`src/rtl/fetch_requester_pkg.sv`:
```
// Shared types and constants for the instruction fetch requester and its FIFO.
package fetch_requester_pkg;

  localparam int unsigned INST_WIDTH = 32;
  localparam int unsigned PC_WIDTH   = 32;
  localparam logic [PC_WIDTH-1:0] PC_STEP = PC_WIDTH'(4);

  typedef enum logic [1:0] {
    ST_IDLE  = 2'd0,
    ST_ISSUE = 2'd1,
    ST_WAIT  = 2'd2,
    ST_DRAIN = 2'd3
  } fetchState_t;

  typedef struct packed {
    logic [PC_WIDTH-1:0]   pc;
    logic [INST_WIDTH-1:0] inst;
  } fetchEntry_t;

endpackage

```
`src/rtl/fetch_requester_if.sv`:
```
// Memory-responder, redirect and instruction-consumer signals of the fetch requester.
interface fetch_requester_if;
  import fetch_requester_pkg::*;

  logic [PC_WIDTH-1:0]   memAddr;
  logic                  memIsRequest;
  logic [INST_WIDTH-1:0] memDout;
  logic                  memRequestDone;
  logic                  memReadValid;
  logic                  redirectValid;
  logic [PC_WIDTH-1:0]   redirectPc;
  logic [INST_WIDTH-1:0] instOut;
  logic [PC_WIDTH-1:0]   pcOut;
  logic                  instValid;
  logic                  instReady;

  modport master (
    output memAddr, memIsRequest, instOut, pcOut, instValid,
    input  memDout, memRequestDone, memReadValid, redirectValid, redirectPc, instReady
  );

  modport slave (
    input  memAddr, memIsRequest, instOut, pcOut, instValid,
    output memDout, memRequestDone, memReadValid, redirectValid, redirectPc, instReady
  );

endinterface

```
`src/rtl/fetch_fifo.sv`:
```
// Small {pc,inst} FIFO with synchronous flush; push on a full FIFO is accepted only alongside a pop.
module fetch_fifo
  import fetch_requester_pkg::*;
#(
  parameter int unsigned DEPTH = 2
) (
  input  logic                   clk,
  input  logic                   rst,
  input  logic                   push,
  input  logic                   pop,
  input  logic                   flush,
  input  fetchEntry_t            din,
  output fetchEntry_t            dout,
  output logic                   full,
  output logic                   empty,
  output logic [$clog2(DEPTH):0] count
);

  localparam int unsigned PTR_W = $clog2(DEPTH);
  localparam int unsigned CNT_W = PTR_W + 1;

  fetchEntry_t      mem [DEPTH];
  logic [PTR_W-1:0] wrPtr;
  logic [PTR_W-1:0] rdPtr;
  logic             doPush;
  logic             doPop;

  assign empty  = (count == '0);
  assign full   = (count == CNT_W'(DEPTH));
  assign doPop  = pop && !empty;
  assign doPush = push && (!full || doPop);
  assign dout   = empty ? '0 : mem[rdPtr];

  always_ff @(posedge clk or posedge rst) begin
    if (rst) begin
      wrPtr <= '0;
      rdPtr <= '0;
      count <= '0;
    end else if (flush) begin
      wrPtr <= '0;
      rdPtr <= '0;
      count <= '0;
    end else begin
      if (doPush) wrPtr <= wrPtr + PTR_W'(1);
      if (doPop)  rdPtr <= rdPtr + PTR_W'(1);
      count <= count + CNT_W'(doPush) - CNT_W'(doPop);
    end
  end

  // Storage carries no reset; validity is tracked by count alone.
  always_ff @(posedge clk) begin
    if (doPush && !flush) mem[wrPtr] <= din;
  end

endmodule

```
`src/rtl/fetch_requester.sv`:
```
// Sequential instruction fetcher: one outstanding memory request, results buffered in fetch_fifo,
// pipeline redirects flush the buffer and discard any in-flight response.
module fetch_requester
  import fetch_requester_pkg::*;
#(
  parameter logic [PC_WIDTH-1:0] RESET_PC   = 32'h0000_0000,
  parameter int unsigned         FIFO_DEPTH = 2
) (
  input logic               clk,
  input logic               rst,
  fetch_requester_if.master bus
);

  localparam int unsigned CNT_W = $clog2(FIFO_DEPTH) + 1;

  fetchState_t         state;
  logic [PC_WIDTH-1:0] fetchPc;
  logic [PC_WIDTH-1:0] seqPc;
  logic [PC_WIDTH-1:0] restartPc;
  fetchEntry_t         head;
  fetchEntry_t         pushEntry;
  logic                fifoFull;
  logic                fifoEmpty;
  logic                fifoPush;
  logic                fifoPop;
  logic [CNT_W-1:0]    fifoCount;
  logic                respHit;
  logic                slotFree;
  logic                slotFreeAfterPush;

  assign respHit   = bus.memRequestDone && bus.memReadValid;
  assign fifoPop   = !fifoEmpty && bus.instReady;
  assign fifoPush  = (state == ST_WAIT) && respHit && !bus.redirectValid;
  assign pushEntry = {fetchPc, bus.memDout};
  assign seqPc     = fetchPc + PC_STEP;
  assign restartPc = bus.redirectValid ? bus.redirectPc : fetchPc;

  // A same-cycle pop counts as freeing a slot.
  assign slotFree          = !fifoFull || fifoPop;
  assign slotFreeAfterPush = fifoPop || (fifoCount < CNT_W'(FIFO_DEPTH - 1));

  fetch_fifo #(
    .DEPTH (FIFO_DEPTH)
  ) u_fifo (
    .clk   (clk),
    .rst   (rst),
    .push  (fifoPush),
    .pop   (fifoPop),
    .flush (bus.redirectValid),
    .din   (pushEntry),
    .dout  (head),
    .full  (fifoFull),
    .empty (fifoEmpty),
    .count (fifoCount)
  );

  assign bus.instValid = !fifoEmpty;
  assign bus.instOut   = head.inst;
  assign bus.pcOut     = head.pc;

  // memAddr is loaded on entry to ISSUE and then held until the next ISSUE.
  always_ff @(posedge clk or posedge rst) begin
    if (rst) begin
      state            <= ST_IDLE;
      fetchPc          <= RESET_PC;
      bus.memAddr      <= RESET_PC;
      bus.memIsRequest <= 1'b0;
    end else begin
      bus.memIsRequest <= 1'b0;
      unique case (state)
        ST_IDLE: begin
          if (bus.redirectValid) begin
            fetchPc          <= bus.redirectPc;
            bus.memAddr      <= bus.redirectPc;
            bus.memIsRequest <= 1'b1;
            state            <= ST_ISSUE;
          end else if (slotFree) begin
            bus.memAddr      <= fetchPc;
            bus.memIsRequest <= 1'b1;
            state            <= ST_ISSUE;
          end
        end
        ST_ISSUE: begin
          if (bus.redirectValid) begin
            fetchPc <= bus.redirectPc;
            state   <= ST_DRAIN;
          end else begin
            state <= ST_WAIT;
          end
        end
        ST_WAIT: begin
          if (bus.redirectValid) begin
            fetchPc <= bus.redirectPc;
            // Response landing with the redirect is the one being discarded.
            if (respHit) begin
              bus.memAddr      <= bus.redirectPc;
              bus.memIsRequest <= 1'b1;
              state            <= ST_ISSUE;
            end else begin
              state <= ST_DRAIN;
            end
          end else if (respHit) begin
            fetchPc <= seqPc;
            if (slotFreeAfterPush) begin
              bus.memAddr      <= seqPc;
              bus.memIsRequest <= 1'b1;
              state            <= ST_ISSUE;
            end else begin
              state <= ST_IDLE;
            end
          end
        end
        ST_DRAIN: begin
          if (bus.redirectValid) fetchPc <= bus.redirectPc;
          if (respHit) begin
            bus.memAddr      <= restartPc;
            bus.memIsRequest <= 1'b1;
            state            <= ST_ISSUE;
          end
        end
      endcase
    end
  end

endmodule

```
`src/flat_wrapper.sv`:
```
// flat-port wrapper written by rule: the top's interface ports become plain ports
module fetch_requester_flat import fetch_requester_pkg::*;
#(
  parameter logic [PC_WIDTH-1:0] RESET_PC   = 32'h0000_0000,
  parameter int unsigned         FIFO_DEPTH = 2
)
  (clk, rst, bus_memAddr, bus_memIsRequest, bus_instOut, bus_pcOut, bus_instValid, bus_memDout, bus_memRequestDone, bus_memReadValid, bus_redirectValid, bus_redirectPc, bus_instReady);
  fetch_requester_if bus_i ();
  input logic clk;
  input logic rst;
  output wire logic [$bits(bus_i.memAddr)-1:0] bus_memAddr;
  output wire logic [$bits(bus_i.memIsRequest)-1:0] bus_memIsRequest;
  output wire logic [$bits(bus_i.instOut)-1:0] bus_instOut;
  output wire logic [$bits(bus_i.pcOut)-1:0] bus_pcOut;
  output wire logic [$bits(bus_i.instValid)-1:0] bus_instValid;
  input wire logic [$bits(bus_i.memDout)-1:0] bus_memDout;
  input wire logic [$bits(bus_i.memRequestDone)-1:0] bus_memRequestDone;
  input wire logic [$bits(bus_i.memReadValid)-1:0] bus_memReadValid;
  input wire logic [$bits(bus_i.redirectValid)-1:0] bus_redirectValid;
  input wire logic [$bits(bus_i.redirectPc)-1:0] bus_redirectPc;
  input wire logic [$bits(bus_i.instReady)-1:0] bus_instReady;
  assign bus_memAddr = bus_i.memAddr;
  assign bus_memIsRequest = bus_i.memIsRequest;
  assign bus_instOut = bus_i.instOut;
  assign bus_pcOut = bus_i.pcOut;
  assign bus_instValid = bus_i.instValid;
  assign bus_i.memDout = bus_memDout;
  assign bus_i.memRequestDone = bus_memRequestDone;
  assign bus_i.memReadValid = bus_memReadValid;
  assign bus_i.redirectValid = bus_redirectValid;
  assign bus_i.redirectPc = bus_redirectPc;
  assign bus_i.instReady = bus_instReady;
  fetch_requester #(.RESET_PC(RESET_PC), .FIFO_DEPTH(FIFO_DEPTH)) u_core (.clk(clk), .rst(rst), .bus(bus_i));
endmodule
```
`config.mk`:
```
export PLATFORM = asap7
export DESIGN_NAME = fetch_requester_flat
export DESIGN_NICKNAME = d
export VERILOG_FILES = /design/src/rtl/fetch_requester_pkg.sv /design/src/rtl/fetch_requester_if.sv /design/src/rtl/fetch_fifo.sv /design/src/rtl/fetch_requester.sv /design/src/flat_wrapper.sv
export SDC_FILE = /design/constraint.sdc
export NUM_CORES = 1
export LEC_CHECK = 0
export ABC_CLOCK_PERIOD_IN_PS = 270
export BUFFER_PORTS_ARGS = -buffer_cell BUFx2_ASAP7_75t_R
export CAP_MARGIN = 30
export CORE_MARGIN = 0.5
export CORE_UTILIZATION = 53
export CORNER = BC
export DETAILED_ROUTE_END_ITERATION = 10
export PLACE_DENSITY = 0.79
export SLEW_MARGIN = 5
export SYNTH_ARGS = -nofsm -noshare
export SYNTH_HDL_FRONTEND = slang
export SYNTH_HIERARCHICAL = 1
export SYNTH_MINIMUM_KEEP_SIZE = 0
export SYNTH_SLANG_ARGS = --single-unit
```
`constraint.sdc`:
```
# times in ps, capacitances in fF
create_clock -name clk -period 270 [get_ports clk]
set_input_delay 27 -clock clk [delete_from_list [all_inputs] [get_ports clk]]
set_output_delay 27 -clock clk [all_outputs]
set_load 5 [all_outputs]
```
`asap7_excerpts/config.mk`:
```
# Excerpt of asap7/config.mk
# The design's config.mk overrides what is set with ?=.
export DONT_USE_CELLS          = *x1p*_ASAP7* *xp*_ASAP7*
export DONT_USE_CELLS          += SDF* ICG*
export IO_PLACER_H             ?= M4
export IO_PLACER_V             ?= M5
export PLACE_DENSITY ?= 0.60
export MIN_ROUTING_LAYER       ?= M2
export MIN_CLK_ROUTING_LAYER   ?= M4
export MAX_ROUTING_LAYER       ?= M7
```
`asap7_excerpts/tech.lef`:
```
# Excerpt of asap7/lef/asap7_tech_1x_201209.lef
LAYER M2
  TYPE ROUTING ;
  DIRECTION HORIZONTAL ;
  WIDTH 0.018 ;
  PITCH 0.045 0.036 ;
END M2
LAYER M3
  TYPE ROUTING ;
  DIRECTION VERTICAL ;
  PITCH 0.036 ;
  WIDTH 0.018 ;
END M3
LAYER M4
  TYPE ROUTING ;
  DIRECTION HORIZONTAL ;
  PITCH 0.048 ;
  WIDTH 0.024 ;
END M4
LAYER M5
  TYPE ROUTING ;
  DIRECTION VERTICAL ;
  PITCH 0.048 ;
  WIDTH 0.024 ;
END M5
LAYER M6
  TYPE ROUTING ;
  DIRECTION HORIZONTAL ;
  PITCH 0.064 ;
  WIDTH 0.032 ;
END M6
LAYER M7
  TYPE ROUTING ;
  DIRECTION VERTICAL ;
  PITCH 0.064 ;
  WIDTH 0.032 ;
  TYPE ROUTING ;
  DIRECTION VERTICAL ;
END M7
# Excerpt of asap7/lef/asap7sc7p5t_28_R_1x_220121a.lef
SITE asap7sc7p5t
  CLASS CORE ;
  SIZE 0.054 BY 0.270 ;
END asap7sc7p5t
```
`asap7_excerpts/setRC.tcl`:
```
# Excerpt of asap7/setRC.tcl
# Resistance in kohm and capacitance in fF, per um of wire. Final timing uses extracted values instead.
set_layer_rc -layer M2 -resistance 4.62311E-02 -capacitance 1.84542E-01
set_layer_rc -layer M3 -resistance 3.63251E-02 -capacitance 1.53955E-01
set_layer_rc -layer M4 -resistance 2.03083E-02 -capacitance 1.89434E-01
set_layer_rc -layer M5 -resistance 1.93005E-02 -capacitance 1.71593E-01
set_layer_rc -layer M6 -resistance 1.18619E-02 -capacitance 1.76146E-01
set_layer_rc -layer M7 -resistance 1.25311E-02 -capacitance 1.47030E-01
set_wire_rc -signal -resistance 3.23151E-02 -capacitance 1.73323E-01
set_wire_rc -clock -resistance 5.13971E-02 -capacitance 1.44549E-01
```
`asap7_excerpts/cells.lib`:
```
/* Excerpt of the cell library that the flow read, with its values unchanged. Cells: for some kinds
   of gate, the type with the most total area after synthesis of run 1. It also covers part of the
   worst setup path after layout of run 1. Some of that path's arcs have their delay table, in full.
   Where several tables fit an arc's edges, the slowest sets its delay; tables that set no delay on
   this path are left out. Units and nominal conditions, the same in each file, are given once.
   Other cells, attributes and tables are omitted. */
/* asap7/lib/NLDM/asap7sc7p5t_AO_RVT_FF_nldm_211120.lib.gz */
library (asap7sc7p5t_AO_RVT_FF_nldm_211120) {
  delay_model : table_lookup;
  capacitive_load_unit (1,ff);
  leakage_power_unit : "1pW";
  time_unit : "1ps";
  voltage_unit : "1V";
  nom_temperature : 0;
  nom_voltage : 0.77;
  operating_conditions (PVT_0P77V_0C) {
    process : 1;
    temperature : 0;
    voltage : 0.77;
  }
  cell (AOI21x1_ASAP7_75t_R) {
    area : 0.11664;
    leakage_power () {
      value : 80.7926;
    }
    pin (Y) {
      direction : output;
      function : "(!A1 * !B) + (!A2 * !B)";
      max_capacitance : 23.04;
    }
    pin (A1) {
      direction : input;
      capacitance : 1.23979;
    }
    pin (A2) {
      direction : input;
      capacitance : 1.08977;
    }
    pin (B) {
      direction : input;
      capacitance : 1.24162;
    }
  }
}
/* asap7/lib/NLDM/asap7sc7p5t_INVBUF_RVT_FF_nldm_220122.lib.gz */
library (asap7sc7p5t_INVBUF_RVT_FF_nldm_211120) {
  lu_table_template (delay_template_7x7_x1) {
    variable_1 : input_net_transition;
    variable_2 : total_output_net_capacitance;
  }
  cell (BUFx4f_ASAP7_75t_R) {
    area : 0.11664;
    pin (Y) {
      direction : output;
      function : "A";
      max_capacitance : 184.32;
      timing () {
        related_pin : "A";
        timing_sense : positive_unate;
        timing_type : combinational;
        cell_fall (delay_template_7x7_x1) {
          index_1 ("5, 10, 20, 40, 80, 160, 320");
          index_2 ("2.88, 5.76, 11.52, 23.04, 46.08, 92.16, 184.32");
          values ( \
            "12.8191, 15.0062, 18.7808, 25.7411, 39.3084, 66.2967, 120.204", \
            "14.5053, 16.6978, 20.4654, 27.4395, 41.0018, 67.9863, 121.897", \
            "17.5658, 19.7144, 23.497, 30.4303, 44.0261, 70.997, 124.906", \
            "22.1217, 24.4244, 28.3201, 35.3996, 48.9658, 75.9369, 129.852", \
            "28.497, 30.9928, 35.071, 42.2038, 55.8164, 82.6524, 136.587", \
            "37.385, 40.1285, 44.4614, 51.7337, 65.3104, 92.2917, 146.166", \
            "50.1911, 53.2921, 58.1079, 65.806, 79.5884, 106.472, 160.174" \
          );
        }
      }
    }
    pin (A) {
      direction : input;
      capacitance : 1.08995;
    }
  }
}
/* asap7/lib/NLDM/asap7sc7p5t_OA_RVT_FF_nldm_211120.lib.gz */
library (asap7sc7p5t_OA_RVT_FF_nldm_211120) {
  lu_table_template (delay_template_7x7_x1) {
    variable_1 : input_net_transition;
    variable_2 : total_output_net_capacitance;
  }
  cell (OA211x2_ASAP7_75t_R) {
    area : 0.11664;
    pin (Y) {
      direction : output;
      function : "(A1 * B * C) + (A2 * B * C)";
      max_capacitance : 92.16;
      timing () {
        related_pin : "B";
        timing_sense : positive_unate;
        timing_type : combinational;
        when : "(A1 * A2 * C)";
        cell_fall (delay_template_7x7_x1) {
          index_1 ("5, 10, 20, 40, 80, 160, 320");
          index_2 ("1.44, 2.88, 5.76, 11.52, 23.04, 46.08, 92.16");
          values ( \
            "25.5709, 28.4498, 33.0229, 40.6906, 54.6497, 81.6411, 135.344", \
            "27.1545, 30.0301, 34.6137, 42.2793, 56.2518, 83.2508, 136.919", \
            "30.2822, 33.1619, 37.7473, 45.4664, 59.4371, 86.4662, 140.152", \
            "37.2423, 40.0897, 44.6696, 52.339, 66.1468, 93.1346, 146.809", \
            "48.6831, 51.7503, 56.5542, 64.3494, 78.3568, 105.297, 158.872", \
            "65.2794, 68.6959, 73.9071, 82.1731, 96.3258, 123.216, 176.919", \
            "90.0987, 93.9446, 99.7867, 108.586, 123.282, 150.49, 204.032" \
          );
        }
      }
    }
    pin (A1) {
      direction : input;
      capacitance : 0.541166;
    }
    pin (A2) {
      direction : input;
      capacitance : 0.570419;
    }
    pin (B) {
      direction : input;
      capacitance : 0.437017;
    }
    pin (C) {
      direction : input;
      capacitance : 0.447261;
    }
  }
  cell (OA21x2_ASAP7_75t_R) {
    area : 0.10206;
    leakage_power () {
      value : 118.393;
    }
    pin (Y) {
      direction : output;
      function : "(A1 * B) + (A2 * B)";
      max_capacitance : 92.16;
    }
    pin (A1) {
      direction : input;
      capacitance : 0.618357;
    }
    pin (A2) {
      direction : input;
      capacitance : 0.64849;
    }
    pin (B) {
      direction : input;
      capacitance : 0.636321;
    }
  }
}
/* asap7/lib/NLDM/asap7sc7p5t_SIMPLE_RVT_FF_nldm_211120.lib.gz */
library (asap7sc7p5t_SIMPLE_RVT_FF_nldm_250407) {
  cell (NAND2x1_ASAP7_75t_R) {
    area : 0.08748;
    cell_leakage_power : 73.0228;
    leakage_power () {
      value : 73.0228;
    }
    pin (Y) {
      direction : output;
      function : "(!A) + (!B)";
      max_capacitance : 46.08;
    }
    pin (A) {
      direction : input;
      capacitance : 1.07898;
    }
    pin (B) {
      direction : input;
      capacitance : 1.08055;
    }
  }
}
/* asap7/lib/NLDM/asap7sc7p5t_SEQ_RVT_FF_nldm_220123.lib */
library (asap7sc7p5t_SEQ_RVT_FF_nldm_220123) {
  lu_table_template (delay_template_7x7) {
    variable_1 : input_net_transition;
    variable_2 : total_output_net_capacitance;
  }
  cell (DFFASRHQNx1_ASAP7_75t_R) {
    area : 0.37908;
    pin (QN) {
      direction : output;
      function : "IQN";
      max_capacitance : 46.08;
      timing () {
        related_pin : "CLK";
        timing_sense : non_unate;
        timing_type : rising_edge;
        cell_rise (delay_template_7x7) {
          index_1 ("5, 10, 20, 40, 80, 160, 320");
          index_2 ("0.72, 1.44, 2.88, 5.76, 11.52, 23.04, 46.08");
          values ( \
            "36.9439, 40.4758, 46.3054, 55.9834, 72.4464, 103.23, 163.707", \
            "38.459, 42.001, 47.8334, 57.5094, 74.0094, 104.727, 165.441", \
            "41.1668, 44.7092, 50.5411, 60.2201, 76.7139, 107.432, 168.159", \
            "45.1073, 48.6359, 54.4694, 64.1477, 80.6348, 111.372, 172.001", \
            "50.24, 53.786, 59.6159, 69.2883, 85.7843, 116.456, 177.253", \
            "56.9003, 60.432, 66.263, 75.9417, 92.3965, 123.158, 183.723", \
            "64.9872, 68.507, 74.3301, 83.9773, 100.474, 131.281, 191.669" \
          );
        }
      }
    }
    pin (CLK) {
      direction : input;
      capacitance : 0.503152;
    }
    pin (D) {
      direction : input;
      capacitance : 0.623429;
    }
    pin (RESETN) {
      direction : input;
      capacitance : 0.802909;
    }
    pin (SETN) {
      direction : input;
      capacitance : 1.16446;
    }
    ff (IQN,IQNN) {
      clear : "!SETN";
      clocked_on : "CLK";
      next_state : "!D";
      preset : "!RESETN";
    }
  }
  cell (DFFHQNx1_ASAP7_75t_R) {
    area : 0.2916;
    leakage_power () {
      value : 150.698;
    }
    pin (QN) {
      direction : output;
      function : "IQN";
      max_capacitance : 46.08;
    }
    pin (CLK) {
      direction : input;
      capacitance : 0.52201;
    }
    pin (D) {
      direction : input;
      capacitance : 0.62135;
    }
    ff (IQN,IQNN) {
      clocked_on : "CLK";
      next_state : "!D";
    }
  }
}
```
; ---- Word-level counts from Yosys, hierarchy flattened
; Memory sizes are Yosys's and may differ from the RTL's.
; Index checks and enable logic that the tools add are counted.
[word_totals]
reg_bits = 71
mem_bits_rw = 128
output_inout_bits = 98
n_memories = 1
[op_classes]
n_addsub = 5
order_cmp = 1
eq_ne = 9
muxes = 36
reduce_logical = 21
[memory_table]
columns = memory, words, width, read_ports, rd_clocked_by_memory_dff, write_ports, line
row1 = u_core.u_fifo.mem, 2, 64, 1, 0, 1, fetch_fifo.sv:22  ; fetchEntry_t mem [DEPTH];
[ops]
columns = cell, count
row1 = $mux 32, 10
row2 = $pmux 32 s3, 1
row3 = $mux 64, 1
row4 = $pmux 32 s2, 1
row5 = $add 32x3->32 const B, 1
row6 = $mux 1, 14
row7 = $mux 2, 7
row8 = $ne 3x2->1 const B, 3
row9 = $pmux 2 s4, 1
row10 = $logic_and 1x1->1, 7
row11 = $eq 2x2->1 const B, 3
row12 = $reduce_and 5->1, 1
row13 = $logic_not 2->1, 2
row14 = $ne 2x1->1 const B, 2
row15 = $reduce_bool 2->1, 2
row16 = $logic_not 1->1, 3
row17 = $logic_or 1x1->1, 3
row18 = $pmux 1 s3, 1
row19 = $reduce_and 3->1, 1
row20 = $reduce_bool 3->1, 1
row21 = $reduce_or 3->1, 1
row22 = $add 1x1->1 const B, 2
row23 = $add 2x1->2, 1
row24 = $eq 2x1->1 const B, 1
row25 = other kinds (2), 2

; ---- Longest topological paths before layout
; Gate-level depths: netlist of run 1.
[logic_depth]
ltp_word = 9
ltp_mapped = 13

; ---- By module
; Netlist of run 1, hierarchy kept.
[modules_own_cells]
columns = module, n_inst, cells_per_inst, area_per_inst_um2, seq_area_each_um2
row1 = fetch_fifo, 1, 676, 91.664, 38.841
row2 = fetch_requester, 1, 492, 66.601, 25.398

; ---- Least setup slack after synthesis of run 1
; OpenSTA, ideal clock, no wires.
[synth_path]
path_kind = register to register
start = register u_core.u_fifo.count[0]
end = memory u_core/u_fifo/mem[0][55] in the netlist's numbering
setup_ps = 15.1
t_arrival_ps = 261.3
required_ps = 254.9
slack_ps = -6.3
stages_incl_launch_ff = 12
period_less_slack_ps = 276.3
cell_sequence = DFFASRHQNx1 NAND2x1 BUFx2 INVx1 INVx1 AND2x2 BUFx3 OA31x2 BUFx6f AND2x6 BUFx12f AO21x2
[synth_via]
elab_chain_cells = 9
word_cells_on_any_way = 11
classes_between = eq/ne (1) / mux (2) / reduce/logical (8)
[synth_lines]
columns = item, line
row1 = start: declaration, fetch_fifo.sv:16  ; output logic [$clog2(DEPTH):0] count
row2 = start signal: assignment, fetch_fifo.sv:46  ; count <= count + CNT_W'(doPush) - CNT_W'(doPop);
row3 = $logic_not 2->1, fetch_fifo.sv:28  ; assign empty = (count == '0);
row4 = via u_core.fifoEmpty, fetch_requester.sv:23  ; logic fifoEmpty;
row5 = $logic_not 1->1, -
row6 = via bus_instValid, flat_wrapper.sv:15  ; output wire logic [$bits(bus_i.instValid)-1:0] bus_instValid;
row7 = $logic_and 1x1->1, fetch_requester.sv:32  ; assign fifoPop = !fifoEmpty && bus.instReady;
row8 = via u_core.fifoPop, fetch_requester.sv:25  ; logic fifoPop;
row9 = $logic_and 1x1->1, fetch_fifo.sv:30  ; assign doPop = pop && !empty;
row10 = $logic_or 1x1->1, fetch_fifo.sv:31  ; assign doPush = push && (!full || doPop);
row11 = $logic_and 1x1->1, fetch_fifo.sv:31
row12 = $logic_and 1x1->1, fetch_fifo.sv:52  ; if (doPush && !flush) mem[wrPtr] <= din;
row13 = $mux 1, fetch_fifo.sv:52
row14 = $mux 1 (implied by the code), fetch_fifo.sv:52
row15 = end: declaration, fetch_fifo.sv:22
; The timed path passes the listed nets, and every way through them passes these cells.

; ---- Worst setup path after layout of run 1
[layout_path]
start = register u_core.u_fifo.count[1]
end = output port bus_pcOut[22]
[layout_via]
elab_chain_cells = 2
[layout_lines]
columns = item, line
row1 = $logic_not 2->1, fetch_fifo.sv:28
row2 = $mux 64, fetch_fifo.sv:32  ; assign dout = empty ? '0 : mem[rdPtr];
row3 = end: declaration, flat_wrapper.sv:14  ; output wire logic [$bits(bus_i.pcOut)-1:0] bus_pcOut;
; Every way passes these cells.

; ---- The excerpt's cells in the synthesized netlist of run 1
[synth_cell_usage]
columns = lib_cell, count, area_um2
row1 = DFFHQNx1, 128, 37.325
row2 = DFFASRHQNx1, 71, 26.915
row3 = AOI21x1, 100, 11.664
row4 = OA21x2, 93, 9.492
row5 = OA211x2, 75, 8.748
row6 = NAND2x1, 91, 7.961
row7 = BUFx4f, 2, 0.233
row8 = types not in the excerpt (39), 608, 55.929
row9 = total, 1168, 158.266

; ---- Worst setup path after layout of run 1, arc by arc
; With extracted wires. A load is pins plus wire; the timer also models wire resistance, so a delay can differ from the table's value at that load.
[layout_launch]
path_kind = register to output
launch_clock_arrival_ps = 62.1
[layout_path_arcs]
columns = lib_cell, pins, edges, wire_delay_in_ps, input_slew_ps, output_load_fF, cell_delay_ps
row1 = DFFASRHQNx1, CLK to QN, rise to rise, 0.0, 13.6, 1.89, 44.7
row2 = NAND2x1, B to Y, rise to fall, 0.1, 21.4, 2.00, 11.6
row3 = BUFx4f, A to Y, fall to fall, 0.2, 15.5, 43.98, 23.9
row4 = OA211x2, B to Y, fall to fall, 46.3, 151.4, 1.75, 64.2
row5 = BUFx2, A to Y, fall to fall, 0.3, 16.1, 5.09, 21.9
[layout_capture]
t_arrival_ps = 275.7
required_ps = 243.0
slack_ps = -32.7

==> impl_metrics.toml, run 1 <==
[floorplanning]
io_pins = 168
die_w_um = 18.28
die_area_um2 = 334.2
initial_core_util = 0.5401
core_region_area_um2 = 293.0
core.rowCount = 63
die_h_um = 18.28

[routing]
drcViolationCount = 0
avgRoutedWirePerCell_um = 2.156
viasPerCell = 7.549
first_pass_iters = 4
drt_wl_total_um = 3489
drt_iter0_drc = 298
antenna_left = 0
vias = 12220

[clock_network]
cts_setup_buffers = 0
cts_max_level = 4
cts_tree = "built"
clk_pin_slew_ps = 16
cts_made_buffers = 17
clockBufferDepth = 2
clk_latency_ps = 65
cts-root-buf = "BUFx4"
clock_sinks = 199

[worst_setup_path]
startpoint = "u_core/u_fifo/count[1]$_DFF_PP0_"
cp.required_ps = 243
r2r-end = "u_core/fetchPc[11]$_DFFE_PP0P_"
slowest_stage = "OA211x2"
arrival_ps = 276
reg2reg_from = "u_core/fetchPc[3]$_DFFE_PP0P_"
crit_fanout = 66
cp-end-kind = "output pin"
r2r_slack_ps = 22
path_cells = "NAND2x1 > BUFx4f > OA211x2 > BUFx2"
start_kind = "flop"
max_stage_delay_ps = 64
critPathKind = "reg2out"
rr_worst_depth = 5

[global_routing]
grt_pass1_vias = 11250
grt_start_max_net_pins = 81
gr-total-overflow = 0
grt_pass1_wl_um = 5546
track_usage = 0.1258

[logic_synthesis]
synthTopCellsByArea = "DFFHQNx1, DFFASRHQNx1, AOI21x1, OA21x2, OA211x2"
yosysSeqAreaShare = 0.4059
postSynthAreaPerCell_um2 = 0.1355
syn-cell-area_um2 = 158.3
yosysTopAreaCell = "DFFHQNx1"
synth-seq-cells = 199
synth-warning-count = 34
syn_inst = 1168
yosysTopAreaCellShare = 0.2358
synthDistinctLibCells = 46

[layout]
diodes = 0
num-fill-cells = 1511
fin_area_um2 = 186.2
area_delta_synth_final_pct = 17.66
finalNetCount = 1549
drive_above_1_share = 0.4417

[sta]
fmaxAchievable_mhz = 3304
setup-tns-final_ps = -1090
finClkSkew_ps = 5.185
relSlewSlack = 0.2999
fin_crit_sh = 1.121
setup_viol = 49
hold_ws_ps = 1.155
worst_pin_slew_ps = 224.0
fin_crit_ps = 302.7
slew_viol_final = 0
layout_setup_ws_ps = -32.71
hold_viol_final = 0

[pwr]
power.internal_mw = 2.374
pwr-share-clk = 0.281
combPwrFrac = 0.265
ir_drop_mv = 6.865
power_leakage_nw = 112.0
seq_power_share = 0.454
power_density_mw_per_mm2 = 18730
p_sw_frac = 0.3193
p_sw_mw = 1.113

[place]
dpl.hpwl_um = 2258
port_buffers = 167
globalplace.congestion = 0.5938
placed_area_um2 = 170.5

[worst_hold_path]
hold_class = "in2reg"
hold_start = "bus_memDout[5]"
min_to = "u_core/u_fifo/mem[0][5]$_DFFE_PP_"
holdPathStages = 4

[outcome]
status = "finished with violations"
violations = "negative setup slack"

[flow_run]
cap_violations = 0
[how the worst max path moves through the flow]
stage / end / slack [ps] / depth (start not counted)
after floorplan: u_core/u_fifo/mem[0][55]$_DFFE_PP_ / 1 / 11
after global placement: u_core/fetchPc[11]$_DFFE_PP0P_ / 34 / 5
after detailed placement: u_core/fetchPc[11]$_DFFE_PP0P_ / 29 / 5
after CTS: bus_pcOut[14] / 1 / 4
after global routing: bus_pcOut[27] / -34 / 4
final: bus_pcOut[22] / -33 / 4
[power by group through the flow]
| stage | Clock [mW] | Sequential (mW) | Combinational [mW] |
|---|---|---|---|
| global route | 1.01 | 1.60 | 0.964 |
| detailed placement | 0 | 1.62 | 0.875 |
| floorplan | 0 | 1.59 | 0.735 |
| finish | 0.980 | 1.58 | 0.923 |
| global placement | 0 | 1.61 | 0.865 |
| CTS | 0.983 | 1.58 | 0.915 |
[metrics by stage]
step | util | total power [mW] | setup slack [ps] | std cells
floorplan | - | 2.327 | 1.174 | 1237
global placement | 0.5808 | 2.479 | 34.18 | 1464
detailed placement | 0.5819 | 2.491 | 29.24 | 1465
CTS | 0.6326 | 3.482 | 1.062 | 1608
global route | 0.6355 | 3.574 | -33.80 | 1618
finish | 0.6355 | 3.487 | -32.71 | 1618
[flip-flops by register name (all words and copies together) (netlist names)]
| signal | flops |
|---|---|
| u_core/state | 2 |
| u_core/u_fifo/rdPtr | 1 |
| u_core/bus.memIsRequest | 1 |
| u_core/u_fifo/count | 2 |
| u_core/fetchPc | 32 |
| u_core/bus.memAddr | 32 |
| u_core/u_fifo/wrPtr | 1 |
| u_core/u_fifo/mem | 128 |
[synth_stat cells (all sizes together)]
cell type and n:
NOR3 7, XOR2 1, AO21 93, AO221 1
AND3 10, OR3 93, AND2 16, AND4 6
OR4 23, AOI21 100, XNOR2 8, OR5 11
OA31 8, NAND3 1, OR2 16, OA21 93
BUF 105, AOI22 31, AO211 1, INV 145
AOI211 2, OA22 6, AND5 2, OA211 75
NOR2 14, DFFASRHQN 71, DFFHQN 128, OAI21 7
NAND2 91, TIEHI 2, AO31 1
[worst max-delay path, delay by kind of cell (launching register included)]
kind | cells | cell delay [ps]
AO/OA/AOI/OAI | 1 | 64
buffers and inverters | 2 | 46
flip-flops | 1 | 45
AND/OR/NAND/NOR | 1 | 12
[cells by family after synthesis]
| logic type | synth area share |
|---|---|
| compound gates | 0.3023 |
| buf+inv | 0.1110 |
| other cells | 0.0005527 |
| simple gates | 0.1712 |
| xor+xnor | 0.009120 |
| flops | 0.4059 |
[per-layer routing]
| layer | track usage | vias to the layer above | part of all wire | wire length [um] |
|---|---|---|---|---|
| M3 | 0.2566 | 974 | 0.49 | 1725 |
| M4 | 0.02997 | 106 | 0.12 | 408 |
| M6 | 0 | 0 | 0 | 0 |
| M7 | 0 | - | 0 | 0 |
| M5 | 0.02629 | 0 | 0.023 | 81 |
| M1 | - | 4566 | - | - |
| M2 | 0.3015 | 6569 | 0.37 | 1274 |
[layout make-up]
type,count,area [um2],share of cell area
Timing Repair Buffer,328,25.49,0.1369
Clock inverter,11,2.172,0.01167
Inverter,145,6.503,0.03492
Sequential cell,199,64.24,0.3450
Tie cell,71,3.106,0.01668
Tap cell,126,3.674,0.01973
Multi-Input combinational cell,717,76.44,0.4105
Clock buffer,21,4.593,0.02466
[cells in the final DEF, fill, tap and decap left out, drive strengths merged, types with 11 or more instances in the layout]
cell type	n
BUF	349
TIEHI	71
OR2	16
DFFASRHQN	71
OR5	11
NAND2	91
AO21	93
AOI21	100
OA211	75
OR4	23
NOR2	14
AOI22	31
OA21	93
INV	151
AND2	16
DFFHQN	128
OR3	93
[timing repair]
| action | CTS | global route |
|---|---|---|
| hold endpoints to repair | 142 | 14 |
| gates resized for setup | 0 | 4 |
| endpoints found under the setup margin | 0 | 64 |
| hold buffers | 111 | 10 |
No activity file was read; power rests on OpenSTA's default activity.
==> run 2, diff against run 1 <==
--- a/config.mk
+++ b/config.mk
@@ -16,6 +16,4 @@
 export SLEW_MARGIN = 5
 export SYNTH_ARGS = -nofsm -noshare
 export SYNTH_HDL_FRONTEND = slang
-export SYNTH_HIERARCHICAL = 1
-export SYNTH_MINIMUM_KEEP_SIZE = 0
 export SYNTH_SLANG_ARGS = --single-unit
==> run 2 against run 1 <==
Effect of this change:
- worst setup slack gained 33 ps
- global-route usage shrank 0.81 points
- hold slack lost 0.30 ps
- design area shrank 1.7%
- critical path depth is the same
- sequential power grew 4%
- first-iteration DRC count shrank 27%
- the flow now finishes without violations
- clock power shrank 7.2%
- sequential share of layout area grew 0.61 points
- via count shrank 6.3%
- largest power group unchanged
==> impl_metrics.toml, run 2 <==
[outcome]
status = "finished, final reports clean"

[routing]
drt_iter0_drc = 218
vias = 11450
drcViolationCount = 0
viasPerCell = 7.082
first_pass_iters = 4
avgRoutedWirePerCell_um = 1.916
antenna_left = 0
drt_wl_total_um = 3096

[sta]
worst_pin_slew_ps = 147.0
fin_crit_sh = 0.9980
hold_viol_final = 0
fmaxAchievable_mhz = 3711
hold_ws_ps = 0.8587
layout_setup_ws_ps = 0.5376
fin_crit_ps = 269.5
setup_viol = 0
finClkSkew_ps = 5.861
slew_viol_final = 0
relSlewSlack = 0.5406

[clock_network]
cts_max_level = 4
clk_latency_ps = 66
clockBufferDepth = 2
clock_sinks = 199
cts-root-buf = "BUFx4"
cts_tree = "built"
clk_pin_slew_ps = 15
cts_made_buffers = 17

[pwr]
total_power_mw = 3.536
power_density_mw_per_mm2 = 19320
power_leakage_nw = 111.6
ir_drop_mv = 8.431

[logic_synthesis]
synth-seq-cells = 199
postSynthAreaPerCell_um2 = 0.1325
yosysMostFrequentCell = "NAND2x1"
syn-cell-area_um2 = 150.4
async_flop_share = 0.3568
yosysTopAreaCell = "DFFHQNx1"
yosysSeqAreaShare = 0.4271
synthTopCellsByArea = "DFFHQNx1, DFFASRHQNx1, NAND2x1, OA211x2, AOI21x1"
synthDistinctLibCells = 38
synth-warning-count = 1
synth-main-ff-cell = "DFFHQNx1"
synthTopCellsByCount = "NAND2x1, DFFHQNx1, INVx1"
syn_inst = 1135
yosysTopAreaCellShare = 0.2482

[floorplanning]
core_region_area_um2 = 281.1
io_pins = 168
die_w_um = 17.85
core.rowCount = 62
die_area_um2 = 318.4
initial_core_util = 0.5350
die_h_um = 17.85

[layout]
final_cells = 1616
diodes = 0
top_register = "u_core.u_fifo.mem"
reg_top3 = "u_core.u_fifo.mem (128), u_core.bus.memAddr (32), u_core.fetchPc (32)"
num-fill-cells = 1414
finalNetCount = 1549
layout_commonest_cell = "BUFx2"
largest_reg_flops = 128
drive_above_1_share = 0.4330
area_delta_synth_final_pct = 21.67
final_cell_mix = "BUFx2, NAND2x1, DFFHQNx1, INVx1, OA211x2"
fin_area_um2 = 183.0

[flow_run]
cap_violations = 0

[global_routing]
grt_start_max_net_pins = 72
track_usage = 0.1177
grt_pass1_wl_um = 4953
grt_pass1_vias = 10350
gr-total-overflow = 0

[place]
placed_area_um2 = 165.8
pre_cts_ws_ps = 25.26
dp_cells = 1437
dpl.hpwl_um = 2082
port_buffers = 167
globalplace.congestion = 0.5659

[worst_hold_path]
hold_class = "in2async"

[worst_setup_path]
cp-end-kind = "output pin"
critPathKind = "reg2out"
cp.required_ps = 243
start_kind = "flop"
crit_fanout = 68
arrival_ps = 242
[run 2: cell types whose count changed in the layout (fill, tap and decap cells not counted), sizes merged, moves of 6 or more]
cell | before | now
AND2 | 16 | 75
AO21 | 93 | 79
AOI21 | 100 | 68
AOI22 | 31 | 23
BUF | 349 | 380
INV | 151 | 126
NAND2 | 91 | 129
NOR2 | 14 | 52
OA21 | 93 | 58
OA211 | 75 | 85
OAI21 | 7 | 13
OR2 | 16 | 10
OR3 | 93 | 31
[run 2: path summary, 6_finish.rpt]
check                                                   start                                  to  slack, ps  cells past startpoint
setup reg to reg             u_core.u_fifo.count[1]$_DFF_PP0_   u_core.bus.memAddr[6]$_DFFE_PP0P_         30                      7
min in group clk                           bus_redirectPc[21]      u_core.fetchPc[21]$_DFFE_PP0P_          2                      5
max in group asynchronous                                 rst      u_core.fetchPc[29]$_DFFE_PP0P_        221                      5
hold / removal                                            rst   u_core.bus.memIsRequest$_DFF_PP0_        0.9                      5
hold reg to reg            u_core.u_fifo.mem[0][36]$_DFFE_PP_  u_core.u_fifo.mem[0][36]$_DFFE_PP_         37                      1
setup / recovery              u_core.u_fifo.rdPtr$_DFFE_PP0P_                      bus_instOut[5]        0.5                      4
[run 2: where the power goes]
group | leakage, nW | internal (mW) | switching [mW]
clock | 4.87 | 0.451 | 0.458
sequential | 28.2 | 1.44 | 0.210
combinational | 78.4 | 0.492 | 0.485
total | 112 | 2.38 | 1.15
[run 2: metrics by stage]
step | setup TNS, ps | utilization
6_report | 0 | 0.6509
5_1_grt | -26.58 | 0.6509
4_1_cts | 0 | 0.6485
3_5_place_dp | 0 | 0.5899
3_3_place_gp | 0 | 0.5899
2_1_floorplan | 0 | -
[run 2: layer usage]
layer	global-route usage	wire length, um	vias to the layer above
M1	-	-	4426
M2	0.2784	1095	6112
M3	0.2411	1572	798
M4	0.02654	344	109
M5	0.02985	84	0
M6	0	0	0
M7	0	0	-
[run 2: cell families (layout without fill, tap and decap cells)]
kind of cell	Yosys count	after routing	share of synthesized area
XOR/XNOR	12	12	0.01289
buffers and inverters	224	511	0.08792
AO/OA/AOI/OAI	345	345	0.2587
AND/OR/NAND/NOR	354	354	0.2131
other	1	71	0.0002908
flip-flops	199	199	0.4271
[run 2: cell type report]
| cell class | instances | area [um2] | share of cell area |
|---|---|---|---|
| well taps | 124 | 3.616 | 0.01976 |
| tie cells | 71 | 3.106 | 0.01697 |
| repair buffers | 360 | 27.48 | 0.1502 |
| clock buffers | 20 | 3.995 | 0.02183 |
| flip-flops and latches | 199 | 64.24 | 0.3510 |
| clock inverters | 12 | 2.333 | 0.01275 |
| inverters | 119 | 5.234 | 0.02860 |
| multi-input cells | 711 | 72.99 | 0.3989 |
[run 2: worst max-delay path: stages, from the launching register on]
cell	delay, ps
DFFASRHQNx1	47
BUFx8	32
NAND2x1	24
OA211x2	22
BUFx2	20
[run 2: timing repair]
| item | 4_1_cts | 5_1_grt |
|---|---|---|
| setup buffers | 0 | 1 |
| hold endpoints to repair | 194 | 10 |
| endpoints found under the setup margin | 0 | 57 |
| hold buffers | 139 | 7 |
| gates resized for setup | 0 | 2 |
